$ cat config.mk
export PLATFORM = asap7
export DESIGN_NAME = axi4_lite_master_write_engine_flat
export DESIGN_NICKNAME = d
export VERILOG_FILES = /design/src/rtl/axi4_lite_master_write_engine_pkg.sv /design/src/rtl/axi4_lite_master_write_engine_if.sv /design/src/rtl/axi4_lite_write_timeout_counter.sv /design/src/rtl/axi4_lite_master_write_engine.sv /design/src/flat_wrapper.sv
export SDC_FILE = /design/constraint.sdc
export NUM_CORES = 1
export LEC_CHECK = 0
export ABC_CLOCK_PERIOD_IN_PS = 735
export BUFFER_PORTS_ARGS = -buffer_cell BUFx2_ASAP7_75t_R
export CORE_UTILIZATION = 54
export CORNER = WC
export CTS_BUF_LIST = BUFx4_ASAP7_75t_R
export DETAILED_ROUTE_END_ITERATION = 10
export PLACE_DENSITY = 0.84
export SKIP_CTS_REPAIR_TIMING = 1
export SLEW_MARGIN = 20
export SYNTH_ARGS = -nofsm -noshare
export SYNTH_HDL_FRONTEND = slang
export SYNTH_HIERARCHICAL = 1
export SYNTH_MINIMUM_KEEP_SIZE = 0
export SYNTH_SLANG_ARGS = --single-unit
$ cat constraint.sdc
# times in ps, capacitances in fF
create_clock -name aclk -period 735 [get_ports aclk]
set_input_delay 147 -clock aclk [delete_from_list [all_inputs] [get_ports aclk]]
set_output_delay 147 -clock aclk [all_outputs]
set_load 0.5 [all_outputs]
$ cat src/rtl/axi4_lite_master_write_engine_pkg.sv
`default_nettype none
// ============================================================================
// Module      : axi4_lite_master_write_engine_pkg
// Description : Shared AXI4-Lite response codes, default widths and engine
//               state encoding for the master write engine.
// Revision    : 1.0 - initial release
// ============================================================================
package axi4_lite_master_write_engine_pkg;

    localparam int c_DEFAULT_ADDR_WIDTH = 32;
    localparam int c_DEFAULT_DATA_WIDTH = 32;

    typedef enum logic [1:0] {
        OKAY   = 2'b00,
        EXOKAY = 2'b01,
        SLVERR = 2'b10,
        DECERR = 2'b11
    } axi_resp_e;

    typedef enum logic [2:0] {
        IDLE  = 3'd0,
        ADDR  = 3'd1,
        RESP  = 3'd2,
        DONE  = 3'd3,
        FLUSH = 3'd4
    } engine_state_e;

endpackage
`default_nettype wire

$ cat src/rtl/axi4_lite_master_write_engine_if.sv
`default_nettype none
// ============================================================================
// Module      : axi4_lite_master_write_engine_if
// Description : AXI4-Lite write channels (AW, W, B) with master/slave views.
// Revision    : 1.0 - initial release
// ============================================================================
interface axi4_lite_master_write_engine_if
    import axi4_lite_master_write_engine_pkg::*;
#(
    parameter int ADDR_WIDTH = c_DEFAULT_ADDR_WIDTH,
    parameter int DATA_WIDTH = c_DEFAULT_DATA_WIDTH
);
    logic                    awvalid;
    logic                    awready;
    logic [ADDR_WIDTH-1:0]   awaddr;
    logic [2:0]              awprot;
    logic                    wvalid;
    logic                    wready;
    logic [DATA_WIDTH-1:0]   wdata;
    logic [DATA_WIDTH/8-1:0] wstrb;
    logic                    bvalid;
    logic                    bready;
    logic [1:0]              bresp;

    modport master (
        output awvalid, awaddr, awprot, wvalid, wdata, wstrb, bready,
        input  awready, wready, bvalid, bresp
    );

    modport slave (
        input  awvalid, awaddr, awprot, wvalid, wdata, wstrb, bready,
        output awready, wready, bvalid, bresp
    );
endinterface
`default_nettype wire

$ cat src/rtl/axi4_lite_write_timeout_counter.sv
`default_nettype none
// ============================================================================
// Module      : axi4_lite_write_timeout_counter
// Description : Saturating response-wait counter; expired flags the last
//               permitted cycle. TIMEOUT_CYCLES of 0 never expires.
// Revision    : 1.0 - initial release
// ============================================================================
module axi4_lite_write_timeout_counter #(
    parameter int TIMEOUT_CYCLES = 256
) (
    input  wire logic clk,
    input  wire logic rst,
    input  wire logic clear,
    input  wire logic enable,
    output logic      expired
);
    localparam int c_CNT_W = (TIMEOUT_CYCLES > 0) ? $clog2(TIMEOUT_CYCLES + 1) : 1;

    generate
        if (TIMEOUT_CYCLES > 0) begin : g_timer
            localparam logic [c_CNT_W-1:0] c_LAST = c_CNT_W'(TIMEOUT_CYCLES - 1);
            localparam logic [c_CNT_W-1:0] c_MAX  = c_CNT_W'(TIMEOUT_CYCLES);

            logic [c_CNT_W-1:0] r_count;

            always_ff @(posedge clk) begin
                if (rst || clear) begin
                    r_count <= '0;
                end else if (enable && (r_count != c_MAX)) begin
                    r_count <= r_count + c_CNT_W'(1);
                end
            end

            // Flag the final cycle so the owner leaves after exactly TIMEOUT_CYCLES
            assign expired = enable && (r_count >= c_LAST);
        end else begin : g_no_timer
            logic w_unused;
            assign w_unused = &{1'b0, clk, rst, clear, enable};
            assign expired  = 1'b0;
        end
    endgenerate
endmodule
`default_nettype wire

$ cat src/rtl/axi4_lite_master_write_engine.sv
`default_nettype none
// ============================================================================
// Module      : axi4_lite_master_write_engine
// Description : Single-outstanding AXI4-Lite write initiator with response
//               timeout and post-timeout flush of a late B beat.
// Revision    : 1.0 - initial release
// ============================================================================
module axi4_lite_master_write_engine
    import axi4_lite_master_write_engine_pkg::*;
#(
    parameter int ADDR_WIDTH     = c_DEFAULT_ADDR_WIDTH,
    parameter int DATA_WIDTH     = c_DEFAULT_DATA_WIDTH,
    parameter int TIMEOUT_CYCLES = 256
) (
    input  wire logic                    aclk,
    input  wire logic                    areset,
    input  wire logic                    cmd_valid,
    output logic                         cmd_ready,
    input  wire logic [ADDR_WIDTH-1:0]   cmd_addr,
    input  wire logic [DATA_WIDTH-1:0]   cmd_data,
    input  wire logic [DATA_WIDTH/8-1:0] cmd_strb,
    input  wire logic [2:0]              cmd_prot,
    output logic                         rsp_valid,
    input  wire logic                    rsp_ready,
    output logic [1:0]                   rsp_resp,
    output logic                         rsp_timeout,
    output logic                         busy,
    axi4_lite_master_write_engine_if.master axi
);
    engine_state_e           r_state;
    logic                    r_cmd_ready;
    logic                    r_busy;
    logic                    r_awvalid;
    logic                    r_wvalid;
    logic                    r_aw_done;
    logic                    r_w_done;
    logic                    r_bready;
    logic                    r_rsp_valid;
    logic [1:0]              r_rsp_resp;
    logic                    r_rsp_timeout;
    logic [ADDR_WIDTH-1:0]   r_addr;
    logic [DATA_WIDTH-1:0]   r_data;
    logic [DATA_WIDTH/8-1:0] r_strb;
    logic [2:0]              r_prot;

    logic w_aw_hs;
    logic w_w_hs;
    logic w_aw_fin;
    logic w_w_fin;
    logic w_expired;

    assign w_aw_hs  = r_awvalid && axi.awready;
    assign w_w_hs   = r_wvalid && axi.wready;
    assign w_aw_fin = r_aw_done || w_aw_hs;
    assign w_w_fin  = r_w_done || w_w_hs;

    // Counter sits at zero outside RESP, so it is clear on every RESP entry
    axi4_lite_write_timeout_counter #(
        .TIMEOUT_CYCLES (TIMEOUT_CYCLES)
    ) u_timeout (
        .clk     (aclk),
        .rst     (areset),
        .clear   (r_state != RESP),
        .enable  (r_state == RESP),
        .expired (w_expired)
    );

    always_ff @(posedge aclk) begin
        if (areset) begin
            r_state       <= IDLE;
            r_cmd_ready   <= 1'b1;
            r_busy        <= 1'b0;
            r_awvalid     <= 1'b0;
            r_wvalid      <= 1'b0;
            r_aw_done     <= 1'b0;
            r_w_done      <= 1'b0;
            r_bready      <= 1'b0;
            r_rsp_valid   <= 1'b0;
            r_rsp_resp    <= OKAY;
            r_rsp_timeout <= 1'b0;
            r_addr        <= '0;
            r_data        <= '0;
            r_strb        <= '0;
            r_prot        <= '0;
        end else begin
            case (r_state)
                IDLE: begin
                    if (cmd_valid) begin
                        r_addr      <= cmd_addr;
                        r_data      <= cmd_data;
                        r_strb      <= cmd_strb;
                        r_prot      <= cmd_prot;
                        r_awvalid   <= 1'b1;
                        r_wvalid    <= 1'b1;
                        r_aw_done   <= 1'b0;
                        r_w_done    <= 1'b0;
                        r_cmd_ready <= 1'b0;
                        r_busy      <= 1'b1;
                        r_state     <= ADDR;
                    end
                end
                ADDR: begin
                    if (w_aw_hs) begin
                        r_awvalid <= 1'b0;
                        r_aw_done <= 1'b1;
                    end
                    if (w_w_hs) begin
                        r_wvalid <= 1'b0;
                        r_w_done <= 1'b1;
                    end
                    if (w_aw_fin && w_w_fin) begin
                        r_bready <= 1'b1;
                        r_state  <= RESP;
                    end
                end
                RESP: begin
                    // A real response takes precedence over a coincident timeout
                    if (axi.bvalid) begin
                        r_rsp_resp    <= axi.bresp;
                        r_rsp_timeout <= 1'b0;
                        r_bready      <= 1'b0;
                        r_rsp_valid   <= 1'b1;
                        r_state       <= DONE;
                    end else if (w_expired) begin
                        r_rsp_resp    <= SLVERR;
                        r_rsp_timeout <= 1'b1;
                        r_bready      <= 1'b0;
                        r_rsp_valid   <= 1'b1;
                        r_state       <= DONE;
                    end
                end
                DONE: begin
                    if (rsp_ready) begin
                        r_rsp_valid <= 1'b0;
                        if (r_rsp_timeout) begin
                            r_bready <= 1'b1;
                            r_state  <= FLUSH;
                        end else begin
                            r_cmd_ready <= 1'b1;
                            r_busy      <= 1'b0;
                            r_state     <= IDLE;
                        end
                    end
                end
                FLUSH: begin
                    // Swallow the B beat of the abandoned write before taking new work
                    if (axi.bvalid) begin
                        r_bready    <= 1'b0;
                        r_cmd_ready <= 1'b1;
                        r_busy      <= 1'b0;
                        r_state     <= IDLE;
                    end
                end
                default: begin
                    r_state <= IDLE;
                end
            endcase
        end
    end

    assign cmd_ready   = r_cmd_ready;
    assign busy        = r_busy;
    assign rsp_valid   = r_rsp_valid;
    assign rsp_resp    = r_rsp_resp;
    assign rsp_timeout = r_rsp_timeout;

    assign axi.awvalid = r_awvalid;
    assign axi.awaddr  = r_addr;
    assign axi.awprot  = r_prot;
    assign axi.wvalid  = r_wvalid;
    assign axi.wdata   = r_data;
    assign axi.wstrb   = r_strb;
    assign axi.bready  = r_bready;
endmodule
`default_nettype wire

$ cat src/flat_wrapper.sv
// flat-port wrapper written by rule: the top's interface ports become plain ports
module axi4_lite_master_write_engine_flat import axi4_lite_master_write_engine_pkg::*;
#(
    parameter int ADDR_WIDTH     = c_DEFAULT_ADDR_WIDTH,
    parameter int DATA_WIDTH     = c_DEFAULT_DATA_WIDTH,
    parameter int TIMEOUT_CYCLES = 256
)
  (aclk, areset, cmd_valid, cmd_ready, cmd_addr, cmd_data, cmd_strb, cmd_prot, rsp_valid, rsp_ready, rsp_resp, rsp_timeout, busy, axi_awvalid, axi_awaddr, axi_awprot, axi_wvalid, axi_wdata, axi_wstrb, axi_bready, axi_awready, axi_wready, axi_bvalid, axi_bresp);
  axi4_lite_master_write_engine_if #(.ADDR_WIDTH(ADDR_WIDTH), .DATA_WIDTH(DATA_WIDTH)) axi_i ();
  input  wire logic aclk;
  input  wire logic areset;
  input  wire logic cmd_valid;
  output logic cmd_ready;
  input  wire logic [ADDR_WIDTH-1:0] cmd_addr;
  input  wire logic [DATA_WIDTH-1:0] cmd_data;
  input  wire logic [DATA_WIDTH/8-1:0] cmd_strb;
  input  wire logic [2:0] cmd_prot;
  output logic rsp_valid;
  input  wire logic rsp_ready;
  output logic [1:0] rsp_resp;
  output logic rsp_timeout;
  output logic busy;
  output wire logic [$bits(axi_i.awvalid)-1:0] axi_awvalid;
  output wire logic [$bits(axi_i.awaddr)-1:0] axi_awaddr;
  output wire logic [$bits(axi_i.awprot)-1:0] axi_awprot;
  output wire logic [$bits(axi_i.wvalid)-1:0] axi_wvalid;
  output wire logic [$bits(axi_i.wdata)-1:0] axi_wdata;
  output wire logic [$bits(axi_i.wstrb)-1:0] axi_wstrb;
  output wire logic [$bits(axi_i.bready)-1:0] axi_bready;
  input wire logic [$bits(axi_i.awready)-1:0] axi_awready;
  input wire logic [$bits(axi_i.wready)-1:0] axi_wready;
  input wire logic [$bits(axi_i.bvalid)-1:0] axi_bvalid;
  input wire logic [$bits(axi_i.bresp)-1:0] axi_bresp;
  assign axi_awvalid = axi_i.awvalid;
  assign axi_awaddr = axi_i.awaddr;
  assign axi_awprot = axi_i.awprot;
  assign axi_wvalid = axi_i.wvalid;
  assign axi_wdata = axi_i.wdata;
  assign axi_wstrb = axi_i.wstrb;
  assign axi_bready = axi_i.bready;
  assign axi_i.awready = axi_awready;
  assign axi_i.wready = axi_wready;
  assign axi_i.bvalid = axi_bvalid;
  assign axi_i.bresp = axi_bresp;
  axi4_lite_master_write_engine #(.ADDR_WIDTH(ADDR_WIDTH), .DATA_WIDTH(DATA_WIDTH), .TIMEOUT_CYCLES(TIMEOUT_CYCLES)) u_core (.aclk(aclk), .areset(areset), .cmd_valid(cmd_valid), .cmd_ready(cmd_ready), .cmd_addr(cmd_addr), .cmd_data(cmd_data), .cmd_strb(cmd_strb), .cmd_prot(cmd_prot), .rsp_valid(rsp_valid), .rsp_ready(rsp_ready), .rsp_resp(rsp_resp), .rsp_timeout(rsp_timeout), .busy(busy), .axi(axi_i));
endmodule
Yosys cells after proc, flatten, opt, wreduce, memory -nomap -nowiden
Cells that the tools add are included.
- $add $sub $neg: 1
- equal/unequal tests: 15
- multiplexer cells: 39
- order comparisons: 1
- reduce and logical (&&, ||, !) cells: 22
- operator list (operator ; number):
    two-way mux 1 bit ; 21
    two-way mux 3 bit ; 7
    one-hot mux 3 bit (5 select lines) ; 1
    one-hot mux 1 bit (2 select lines) ; 5
    AND reduction 5 bit ; 2
    adder 9 x 1 -> 9 bit (second input constant) ; 1
    greater-or-equal comparator 9 x 8 -> 1 bit (second input constant) ; 1
    != test 9 bit (second input constant) ; 1
    AND reduction 3 bit ; 3
    != test 2 x 1 -> 1 bit (second input constant) ; 4
    != test 2 bit (second input constant) ; 4
    equality test 3 x 2 -> 1 bit (second input constant) ; 2
    != test 3 x 2 -> 1 bit (second input constant) ; 2
    one-hot mux 1 bit (3 select lines) ; 2
    AND reduction 6 bit ; 1
    nonzero test 2 bit ; 3
    logical AND 1 bit ; 5
    two-way mux 2 bit ; 2
    one-hot mux 1 bit (4 select lines) ; 1
    AND reduction 2 bit ; 2
    nonzero test 4 bit ; 1
    equality test 3 x 1 -> 1 bit (second input constant) ; 1
    equality test 3 bit (second input constant) ; 1
    zero test 3 bit ; 1
    2 further kinds ; 4
- register bits: 94
- output and inout port bits: 80
- word-level logic and storage cells: 94
- bits of input ports: 80

Logic depth before layout (Yosys ltp)
Gate-level depths: netlist of run 1.
- depth after elaboration: 5
- depth in mapped cells: 9
- gate-level depth less buffers: 8

By module
The synthesis of run 1 kept the hierarchy.
- by module, submodules not included (module ; times used ; cells an instance ; seq. area each (um2) ; area an instance (um2)):
    axi4_lite_master_write_engine ; 1 ; 483 ; 24.786 ; 58.174
    axi4_lite_write_timeout_counter ; 1 ; 45 ; 2.624 ; 6.299

Worst setup path after synthesis of run 1
OpenSTA, ideal clock, no wires.
- path kind: flip-flop to flip-flop
- from: register u_core.u_timeout.g_timer.r_count[0]
- to: register u_core.r_state[2]
- cell stages (with the launch flop): 10
- data required time: 706.7 ps
- setup slack: 200.7 ps
- buffers on the path: 1
- clock period less this slack: 534.3 ps
- data arrival time: 506.0 ps
- library setup time: 28.3 ps
- cells stage by stage: DFFHQNx1 -> OR3x2 -> OR5x1 -> NAND2x1 -> AND2x2 -> OR4x1 -> AND3x1 -> BUFx3 -> AND5x1 -> OA21x2
- word-level cells in the longest chain between the ends: 4
- RTL lines (element ; line ; source):
    from (decl) ; axi4_lite_write_timeout_counter.sv:24 ; logic [c_CNT_W-1:0] r_count;
    from (signal assigned) ; axi4_lite_write_timeout_counter.sv:30 ; r_count <= r_count + c_CNT_W'(1);
    greater-or-equal comparator 9 x 8 -> 1 bit ; axi4_lite_write_timeout_counter.sv:35 ; assign expired = enable && (r_count >= c_LAST);
    logical AND 1 bit ; axi4_lite_write_timeout_counter.sv:35 ;
    via u_core.w_expired ; axi4_lite_master_write_engine.sv:50 ; logic w_expired;
    != test 3 x 2 -> 1 bit (no line) ; -- ;
    AND reduction 5 bit (no line) ; -- ;
    to (signal assigned) ; axi4_lite_master_write_engine.sv:70 ; r_state <= IDLE;
    to (signal assigned) ; axi4_lite_master_write_engine.sv:99 ; r_state <= ADDR;
    to (signal assigned) ; axi4_lite_master_write_engine.sv:113 ; r_state <= RESP;
    to (decl) ; axi4_lite_master_write_engine.sv:30 ; engine_state_e r_state;
The timed path passes the listed nets, and every way through them passes these cells.
A chain may end at the register's enable or synchronous reset.

Worst setup path after layout of run 1
Same ends and word-level chain as after synthesis.

==> impl_results.md, run 1 <==
* Status: complete, no violations
* Antenna cells at 0
* Period utilisation layout at 0.7716
* Fill count at about 600
* CP Data Arrival Time at 641 ps
* CORE AREA at 117.2 um2
* Die Wd at 12.93 um
* Max incr delay on CP at 114 ps
* Distinct cells, synth at 32
* Simple-gate area share of the yosys netlist at 0.07802
* I/O Pins at 160
* First-pass GRT wire length at 1.995 mm
* Placed cells at 660
* WL/cell at 1.904 um
* Final hold vios at 0
* Dpl ws at between 150 and 200 ps
* Hold slack at 85.65 ps
* Final WS setup at 167.9 ps
* GPL Wtd Cong at 0.5421
* Critical Path Stages at 8
* Number of max-cap violations at 0
* Buf/Inv on CP at 0
* Synth Warn # at 34
* Area of the multi-input gates at 23.87 um2
* DP Area at 69.68 um2
* GR Overflow Total at 0
* Vias at 4610
* Largest family of logic cells by synthesized area: compound AO/OA/AOI/OAI gates
* Worst skew pair latency at 94 ps
* # nets final at between 600 and 700
* Fraction of layout cells with a size suffix above 1 at 0.4766
* CTS Buf Count at 9
* Flops & latches, synth at 94
* Total track usage at 0.09150
* Cells after synthesis at 528
* Final Max Tran Viols at 0
* Post-synthesis average cell area at 0.1221 um2
* Area leader, netlist: DFFHQNx1
* Post-Layout Cell Count at 678
* Crit path time final at 567.1 ps
* Yosys top cell area share at 0.4251
* Post-detailed-route count of antenna-violating nets at 0
* RSZ-0062 raised after global routing: false
* Die Span Y at 12.93 um
* VDD IR max at 2505 uV
* Largest net degree at the start of global routing at 73
* CTS tree: built
* CP max stage cell: DFFHQNx1
* Crit-path max FO at 7
* Clk_skew at 5.843 ps
* Initial core utilization at 0.5500
* Worst hold path type: flop to flop
* Hpwl dp at 919.1 um
* Crit start category: flop
* Pleak at 876.8 nW
* Mapped Area at 64.47 um2
* Clk pin slew, worst setup/hold paths at just under 40 ps
* Sink Count at 94
* Synthesized Nets at around 610
* Achievable Freq at 1763 MHz
* Synth-to-layout area growth at 11.15%
* DRT Wirelength at 1.291 mm
* DRT iter0 DRCs at 210
* Setup_tns at 0 ps
* Slew HR at 0.2573
* Row cnt at 40
* Final Total Pwr at 0.3129 mW
* Largest delay share family, worst path: simple AND/OR/NAND/NOR gates
* Average via count per standard cell at 6.799
* Final setup fails at 0
* Most frequent cells in the layout: 159 x BUFx2, 94 x DFFHQNx1, 89 x INVx1
* Vias in the first global route at 4325
* Drt first pass iters at 4
* Crit end category: flop
* Worst Setup Path Type: flop to flop
* Final instance area at ~72 um2
* Post-route DRC at 0
* Area share of fa/ha/maj cells after synthesis at 0
* Sequential fraction of the synthesis area at 0.4251
* Util after Layout at 0.6113
* Register area at approximately 27 um2
* XOR/XNOR share of the synthesized area at 0.01244
* Worst-margin pin slew at 237.7 ps
* Critical path required time at 808 ps
* Most common cell after layout, fill and taps aside: BUFx2
* Total Die Area at 167.1 um2
* Pwr dens at 4367 nW/um2
* H-Tree Depth at 3
* Compound-Gate Fraction of Synth Area at 0.2797
* CP cell instances: OR3x2, OR5x1, NAND2x1, AND2x2, OR4x1, AND3x1, AND5x1, OA21x2
* Max clock buf depth at 2
* Hold Path Depth at 1
* R2R depth at 8
* Clock root cell: BUFx4
* Synth top area cells: DFFHQNx1 43%, OA211x2 14%, AO21x1 11%, BUFx2 8.0%, INVx1 6.1%
* # port buffers at ~160
==> power breakdown <==
part,internal (mW),leakage (nW),total (mW),switching (mW)
Sequential,0.144,260,0.150,0.00583
Clock,0.0229,22.7,0.0606,0.0377
Combinational,0.0564,594,0.102,0.0453
Total,0.223,877,0.313,0.0889
==> layout make-up <==
type,instances,area share
Multi-Input combinational cell,231,0.3331
Inverter,92,0.05677
Sequential cell,94,0.3825
Timing Repair Buffer,165,0.1748
Clock buffer,11,0.01567
Clock inverter,5,0.004680
Tap cell,80,0.03255
==> worst paths after layout <==
path,start,to,slack [ps]
max,u_core/u_timeout/g_timer.r_count[0]$_SDFFE_PP0P_,u_core/r_state[2]$_SDFFE_PP0P_,168
min,u_core/axi.bready$_SDFFE_PP0P_,u_core/axi.bready$_SDFFE_PP0P_,86
min reg2reg,u_core/axi.bready$_SDFFE_PP0P_,u_core/axi.bready$_SDFFE_PP0P_,86
max reg2reg,u_core/u_timeout/g_timer.r_count[0]$_SDFFE_PP0P_,u_core/r_state[2]$_SDFFE_PP0P_,168
==> kinds of logic after synthesis <==
group	after synthesis
AO/OA/AOI/OAI	174
flip-flops	94
XOR/XNOR	5
buffers and inverters	203
AND/OR/NAND/NOR	52
==> metal layers <==
layer  routed length [um]  vias up  GRT usage
M1                      -     1821          -
M2                    480     2327     0.2127
M3                    587      356     0.1666
M4                    142      106    0.02910
M5                     79        0    0.04373
M6                      0        0          0
M7                      0        -          0
==> Yosys cell counts <==
cell type  number
AND2x2          7
AND3x1         10
AND4x1          5
AND4x2          1
AND5x1          2
AO21x1         80
AO221x1         1
AO32x1          2
AOI211x1        2
AOI21x1         4
BUFx2          71
BUFx3          32
BUFx6f          8
DFFHQNx1       94
INVx1          90
INVx2           2
NAND2x1         5
NAND2x2         1
NAND3x1         1
NOR2x1          5
OA211x2        76
OA21x2          5
OAI21x1         4
OR2x2           2
OR2x4           1
OR3x1           5
OR3x2           1
OR4x1           3
OR4x2           1
OR5x1           1
OR5x2           1
XOR2x2          5
==> sequential cells by signal, summed over array words and instances, names as in the netlist <==
signal                            flops
u_core/rsp_valid                      1
u_core/axi.awprot                     3
u_core/r_aw_done                      1
u_core/cmd_ready                      1
u_core/u_timeout/g_timer.r_count      9
u_core/busy                           1
u_core/r_state                        3
u_core/axi.wstrb                      4
u_core/axi.awvalid                    1
u_core/rsp_timeout                    1
u_core/axi.bready                     1
u_core/axi.wdata                     32
u_core/rsp_resp                       2
u_core/r_w_done                       1
u_core/axi.wvalid                     1
u_core/axi.awaddr                    32
No activity file was read; power rests on OpenSTA's default activity.
==> run 2: changes to the inputs <==
Settings changed: ABC_CLOCK_PERIOD_IN_PS 735 to 460, CORE_UTILIZATION 54 to 48, PLACE_DENSITY 0.84 to 0.79.
Clock period 735 ps to 460 ps, I/O delays scaled along.
==> run 2 against run 1 <==
The flow now finishes with violations (setup timing). Flip-flop and latch count did not move. Via count increased by 2.7%. Clock-buffer cell count fell by 2. Combinational power up 61%. Clock skew rose by 0.45 ps. First-iteration DRC count shrank 39%. Global-route usage shrank 0.42 points. Design area rose by 1.7%. Critical path depth increased by 1. Critical endpoint is now u_core/r_state[1]$_SDFFE_PP0P_. Hold slack got worse by 48 ps. Routed wire length grew 2.8%.
==> impl_results.md, run 2 (synthesis results as in run 1) <==
* Status: finished, violations left (was complete, no violations)
* Failing checks: setup timing
* RSZ-0062 raised after global routing: true (was false)
* Critical path required time at 533 ps (was 808 ps)
* CP Data Arrival Time at 568 ps (was 641 ps)
* Die Wd at 13.59 um (was 12.93 um)
* Synth-to-layout area growth at 13.00% (was 11.15%)
* Vias in the first global route at 4466 (was 4325)
* R2R depth at 9 (was 8)
* Final hold vios at 0 (unchanged)
* Antenna cells at 0 (unchanged)
* Number of max-cap violations at 0 (unchanged)
* WL/cell at 1.896 um (was 1.904 um)
* Pwr dens at 6786 nW/um2 (was 4367 nW/um2)
* DRT iter0 DRCs at 128 (was 210)
* Period utilisation layout at 1.076 (was 0.7716)
* Total Die Area at 184.7 um2 (was 167.1 um2)
* Max incr delay on CP at 96 ps (was 114 ps)
* Top layer in use: M5 (unchanged)
* Post-route DRC at 0 (unchanged)
* Clk pin slew, worst setup/hold paths at 40 ps (was 39 ps)
* Largest delay share family, worst path: simple AND/OR/NAND/NOR gates (unchanged)
* Sink Count at 94 (unchanged)
* Initial core utilization at 0.4920 (was 0.5500)
* First-pass GRT wire length at 2.069 mm (was 1.995 mm)
* Post-detailed-route count of antenna-violating nets at 0 (unchanged)
* Achievable Freq at 2020 MHz (was 1763 MHz)
* # port buffers at 159 (unchanged)
* Placed cells at 685 (was 660)
* Worst skew pair latency at 94 ps (about the same)
* Worst hold path type: input pin to flop (was flop to flop)
* WL M2 at 505 um (was 480 um)
* DP Area at 71.53 um2 (was 69.68 um2)
* Die Span Y at 13.59 um (was 12.93 um)
* Post-Layout Cell Count at 700 (was 678)
* Vias at 4733 (was 4610)
* Buf/Inv on CP at 1 (was 0)
* Max clock buf depth at 2 (unchanged)
* Drt first pass iters at 4 (unchanged)
* Clk_skew at 6.292 ps (was 5.843 ps)
* Hpwl dp at 966.3 um (was 919.1 um)
* R2R setup slack at -35 ps (was 168 ps)
* Clock root cell: BUFx4 (unchanged)
* Dpl ws at -34.15 ps (was 174.9 ps)
* Hold Path Depth at 3 (was 1)
* Average via count per standard cell at 6.761 (was 6.799)
* Critical Path Stages at 9 (was 8)
* Slew HR at 0.4183 (was 0.2573)
* Worst-margin pin slew at 186.2 ps (was 237.7 ps)
* Most common cell after layout, fill and taps aside: BUFx2 (unchanged)
* Crit end category: flop (unchanged)
* Crit start category: flop (unchanged)
* Final instance area at 72.86 um2 (was 71.66 um2)
* DR WL M4 at 136 um (was 142 um)
* Crit-path max FO at 5 (was 7)
* Final Max Tran Viols at 0 (unchanged)
* GPL Wtd Cong at 0.5631 (was 0.5421)
* Crit path time final at 495.1 ps (was 567.1 ps)
* GR Overflow Total at 0 (unchanged)
* CP max stage cell: DFFHQNx1 (unchanged)
* Worst Setup Path Type: flop to flop (unchanged)
* I/O Pins at 160 (unchanged)
* Setup_tns at -97.93 ps (was 0 ps)
* H-Tree Depth at 3 (unchanged)
* Total track usage at 0.08728 (was 0.09150)
* Fraction of layout cells with a size suffix above 1 at 0.4935 (was 0.4766)
* Row cnt at 42 (was 40)
* Util after Layout at 0.5560 (was 0.6113)
* CORE AREA at 131.0 um2 (was 117.2 um2)
* Pleak at 899.8 nW (was 876.8 nW)
* M3 wire len at 598 um (was 587 um)
* DRT Wirelength at 1.327 mm (was 1.291 mm)
* CTS tree: built (unchanged)
* CTS Buf Count at 9 (unchanged)
* Final setup fails at 4 (was 0)
* Final WS setup at -35.10 ps (was 167.9 ps)
* # nets final at 692 (was 673)
* Most frequent cells in the layout: 176 x BUFx2, 94 x DFFHQNx1, 89 x INVx1 (was 159 x BUFx2, 94 x DFFHQNx1, 89 x INVx1)
* Largest net degree at the start of global routing at 58 (was 73)
* VDD IR max at 2332 uV (was 2505 uV)
* CP cell instances: OR3x2, OR5x1, NAND2x1, AND2x2, OR4x1, AND3x2, BUFx6f, AND3x1, AO21x1 (was OR3x2, OR5x1, NAND2x1, AND2x2, OR4x1, AND3x1, AND5x1, OA21x2)
* Fill count at 695 (was 587)
## run 2: changes by cell type in the layout (fill, tap and decap cells not counted), moves of 2 or more
| cell | before | now |
|---|---|---|
| BUFx6f | 1 | 3 |
| BUFx2 | 159 | 176 |
| BUFx12f | 2 | 0 |
| BUFx4 | 11 | 9 |
## run 2: worst paths after layout
path / end / startpoint
worst min register to register: u_core/axi.bready$_SDFFE_PP0P_ / u_core/axi.bready$_SDFFE_PP0P_
worst max register to register: u_core/r_state[1]$_SDFFE_PP0P_ / u_core/u_timeout/g_timer.r_count[2]$_SDFFE_PP0P_
worst max-delay path: u_core/r_state[1]$_SDFFE_PP0P_ / u_core/u_timeout/g_timer.r_count[2]$_SDFFE_PP0P_
worst min-delay path: u_core/axi.wvalid$_SDFFE_PP0P_ / axi_wready
## run 2: cell type report
| class | count | area, um2 | share of cell area |
|---|---|---|---|
| Tap cell | 84 | 2.449 | 0.03362 |
| Timing Repair Buffer | 184 | 13.73 | 0.1885 |
| Clock inverter | 6 | 0.3937 | 0.005403 |
| Clock buffer | 9 | 0.9185 | 0.01261 |
| Inverter | 92 | 4.068 | 0.05583 |
| Sequential cell | 94 | 27.41 | 0.3762 |
| Multi-Input combinational cell | 231 | 23.88 | 0.3278 |
## run 2: tightest hold or removal path: cells and delay by family
family	cells	cell delay [ps]
AO/OA/AOI/OAI	2	42
buffers and inverters	1	22
## run 2: report_power, final
part	total (mW)	leakage [nW]	switching, mW	internal [mW]
Combinational	0.164	620	0.0747	0.0887
Clock	0.0923	20.2	0.0612	0.0311
Sequential	0.238	260	0.00791	0.230
## run 2: metal layers
layer  track usage  vias to the layer above
M7               0                        -
M6               0                        0
M5         0.04433                        0
M4         0.02966                       99
M3          0.1625                      319
M2          0.1939                     2457
M1               -                     1858
## run 2: per-stage QoR
stage               hold slack (ps)  power (mW)
CTS                           32.73      0.4971
floorplan                     84.79      0.3924
global route                  30.93      0.5118
detailed placement            90.48      0.4100
global placement              93.54      0.4074
finish                        37.83      0.4944
==> run 3: changes to the inputs <==
Settings changed: BUFFER_PORTS_ARGS -buffer_cell BUFx2_ASAP7_75t_R to default, CORE_UTILIZATION 48 to 59, DONT_BUFFER_PORTS from default to 1, PLACE_DENSITY 0.79 to 0.8.
==> run 3 against run 2 <==
The run still ends with setup timing unresolved. Flip-flop and latch count stayed put. Critical path type unchanged. Clock skew about the same. Combinational power down 21%. Clock-buffer cell count increased by 3. Total power shrank 6.5%.
==> impl_results.md, run 3 (synthesis results as in run 1) <==
* R2R setup slack at -10 ps (was -35 ps)
* Final setup fails at 2 (was 4)
* RSZ-0062 raised after global routing: true (unchanged)
* GPL Wtd Cong at 0.5457 (was 0.5631)
* Crit end category: flop (unchanged)
* Clock root cell: BUFx4 (unchanged)
* Critical path required time at 532 ps (was 533 ps)
* Critical Path Stages at 9 (unchanged)
* Max clock buf depth at 2 (unchanged)
* Final Total Pwr at 0.4621 mW (was 0.4944 mW)
* CP max stage cell: DFFHQNx1 (unchanged)
* Largest net degree at the start of global routing at 75 (was 58)
* Hpwl dp at 851.2 um (was 966.3 um)
* DRT Wirelength at 1.198 mm (was 1.327 mm)
* Initial core utilization at 0.6029 (was 0.4920)
* Total Die Area at 155.1 um2 (was 184.7 um2)
* R2R depth at 9 (unchanged)
* Worst Setup Path Type: flop to flop (unchanged)
* Die Wd at 12.45 um (was 13.59 um)
* Fill count at 535 (was 695)
* Slew HR at 0.4650 (was 0.4183)
* Number of max-cap violations at 0 (unchanged)
* Post-detailed-route count of antenna-violating nets at 0 (unchanged)
* Average via count per standard cell at 7.490 (was 6.761)
* First-pass GRT wire length at 1.801 mm (was 2.069 mm)
* Final WS setup at -9.838 ps (was -35.10 ps)
* DRT iter0 DRCs at 185 (was 128)
* Clk pin slew, worst setup/hold paths at 39 ps (was 40 ps)
* Crit-path max FO at 4 (was 5)
* GR Overflow Total at 0 (unchanged)
* # nets final at 537 (was 692)
* Final hold vios at 0 (unchanged)
* Worst r2r src: u_core/u_timeout/g_timer.r_count[1]$_SDFFE_PP0P_ (was u_core/u_timeout/g_timer.r_count[2]$_SDFFE_PP0P_)
* VDD IR max at 4039 uV (was 2332 uV)
* Worst R2R End: u_core/r_state[1]$_SDFFE_PP0P_ (unchanged)
* Row cnt at 38 (was 42)
* Worst hold path type: input pin to flop (unchanged)
* Drt first pass iters at 4 (unchanged)
* # port buffers at 0 (was 159)
* Status: finished, violations left (unchanged)
* Synth-to-layout area growth at -4.591% (was 13.00%)
* Most frequent cells in the layout: 94 x DFFHQNx1, 89 x INVx1, 80 x AO21x1 (was 176 x BUFx2, 94 x DFFHQNx1, 89 x INVx1)
* Buf/Inv on CP at 1 (unchanged)
* Crit start category: flop (unchanged)
* DR WL M4 at 166 um (was 136 um)
* Pwr dens at 7512 nW/um2 (was 6786 nW/um2)
* Sink Count at 94 (unchanged)
* Hold Path Depth at 2 (was 3)
* Post-route DRC at 0 (unchanged)
* Post-Layout Cell Count at 537 (was 700)
* Final Max Tran Viols at 0 (unchanged)
* Total track usage at 0.09059 (was 0.08728)
* Vias at 4022 (was 4733)
* Largest delay share family, worst path: simple AND/OR/NAND/NOR gates (unchanged)
* Clk_skew at 6.339 ps (was 6.292 ps)
* Crit path time final at 469.8 ps (was 495.1 ps)
* Period utilisation layout at 1.021 (was 1.076)
* CORE AREA at 106.9 um2 (was 131.0 um2)
* Most common cell after layout, fill and taps aside: DFFHQNx1 (was BUFx2)
* Vias in the first global route at 3784 (was 4466)
* Fraction of layout cells with a size suffix above 1 at 0.3232 (was 0.4935)
* Worst hold start: areset (was axi_wready)
* H-Tree Depth at 3 (unchanged)
* CTS Buf Count at 9 (unchanged)
* CTS tree: built (unchanged)
* Hold Path End: u_core/rsp_timeout$_SDFFE_PP0P_ (was u_core/axi.wvalid$_SDFFE_PP0P_)
* Achievable Freq at 2128 MHz (was 2020 MHz)
* Worst skew pair latency at 93 ps (was 94 ps)
* M3 wire len at 515 um (was 598 um)
* Worst-margin pin slew at 171.2 ps (was 186.2 ps)
* Pleak at 712.4 nW (was 899.8 nW)
* Placed cells at 518 (was 685)
* Antenna cells at 0 (unchanged)
* WL M2 at 406 um (was 505 um)
* Util after Layout at 0.5753 (was 0.5560)
* I/O Pins at 160 (unchanged)
* CP cell instances: OR3x2, OR5x1, NAND2x1, AND2x2, OR4x1, AND3x4, BUFx3, AND3x1, AO21x1 (was OR3x2, OR5x1, NAND2x1, AND2x2, OR4x1, AND3x2, BUFx6f, AND3x1, AO21x1)
* Failing checks: setup timing (unchanged)
* CP Data Arrival Time at 542 ps (was 568 ps)
* WL/cell at 2.231 um (was 1.896 um)
* Die Span Y at 12.45 um (was 13.59 um)
* Max incr delay on CP at 87 ps (was 96 ps)
run 3: power by group:
| part | total [mW] | switching [mW] | leakage, nW | internal, mW |
|---|---|---|---|---|
| Clock | 0.0957 | 0.0577 | 21.9 | 0.0380 |
| Sequential | 0.238 | 0.00746 | 260 | 0.230 |
| Combinational | 0.129 | 0.0641 | 431 | 0.0640 |
run 3: final cells by class:
| cell class | count | area [um2] | area share |
|---|---|---|---|
| Tap cell | 76 | 2.216 | 0.03603 |
| Clock inverter | 3 | 0.1750 | 0.002844 |
| Sequential cell | 94 | 27.41 | 0.4456 |
| Timing Repair Buffer | 29 | 2.435 | 0.03958 |
| Clock buffer | 12 | 1.225 | 0.01991 |
| Inverter | 92 | 4.068 | 0.06613 |
| Multi-Input combinational cell | 231 | 23.98 | 0.3899 |
run 3: metrics by stage:
step / setup slack (ps) / hold slack, ps / setup TNS (ps) / area (um2)
finish: -9.838 / 5.155 / -18.27 / 61.51
global route: -20.62 / 1.482 / -54.56 / 61.51
CTS: -26.27 / -21.96 / -81.29 / 61.03
detailed placement: -20.94 / 84.39 / -56.26 / 59.63
global placement: -16.05 / 84.29 / -30.42 / 59.63
floorplan: -67.66 / 84.79 / -190.9 / 64.47
run 3: worst max path at each step:
stage / start / endpoint
after CTS: u_core/u_timeout/g_timer.r_count[1]$_SDFFE_PP0P_ / u_core/r_state[1]$_SDFFE_PP0P_
after detailed placement: u_core/u_timeout/g_timer.r_count[1]$_SDFFE_PP0P_ / u_core/r_state[1]$_SDFFE_PP0P_
final: u_core/u_timeout/g_timer.r_count[1]$_SDFFE_PP0P_ / u_core/r_state[1]$_SDFFE_PP0P_
after global placement: u_core/u_timeout/g_timer.r_count[1]$_SDFFE_PP0P_ / u_core/r_state[1]$_SDFFE_PP0P_
after global routing: u_core/u_timeout/g_timer.r_count[2]$_SDFFE_PP0P_ / u_core/r_state[1]$_SDFFE_PP0P_
after floorplan: u_core/u_timeout/g_timer.r_count[0]$_SDFFE_PP0P_ / u_core/r_state[2]$_SDFFE_PP0P_
run 3: per-layer routing:
metal	track usage	share of wire	vias to the layer above
M5	0.04328	0.091	0
M3	0.1651	0.43	328
M1	-	-	1548
M4	0.04421	0.14	102
M7	0	0	-
M2	0.1964	0.34	2044
M6	0	0	0
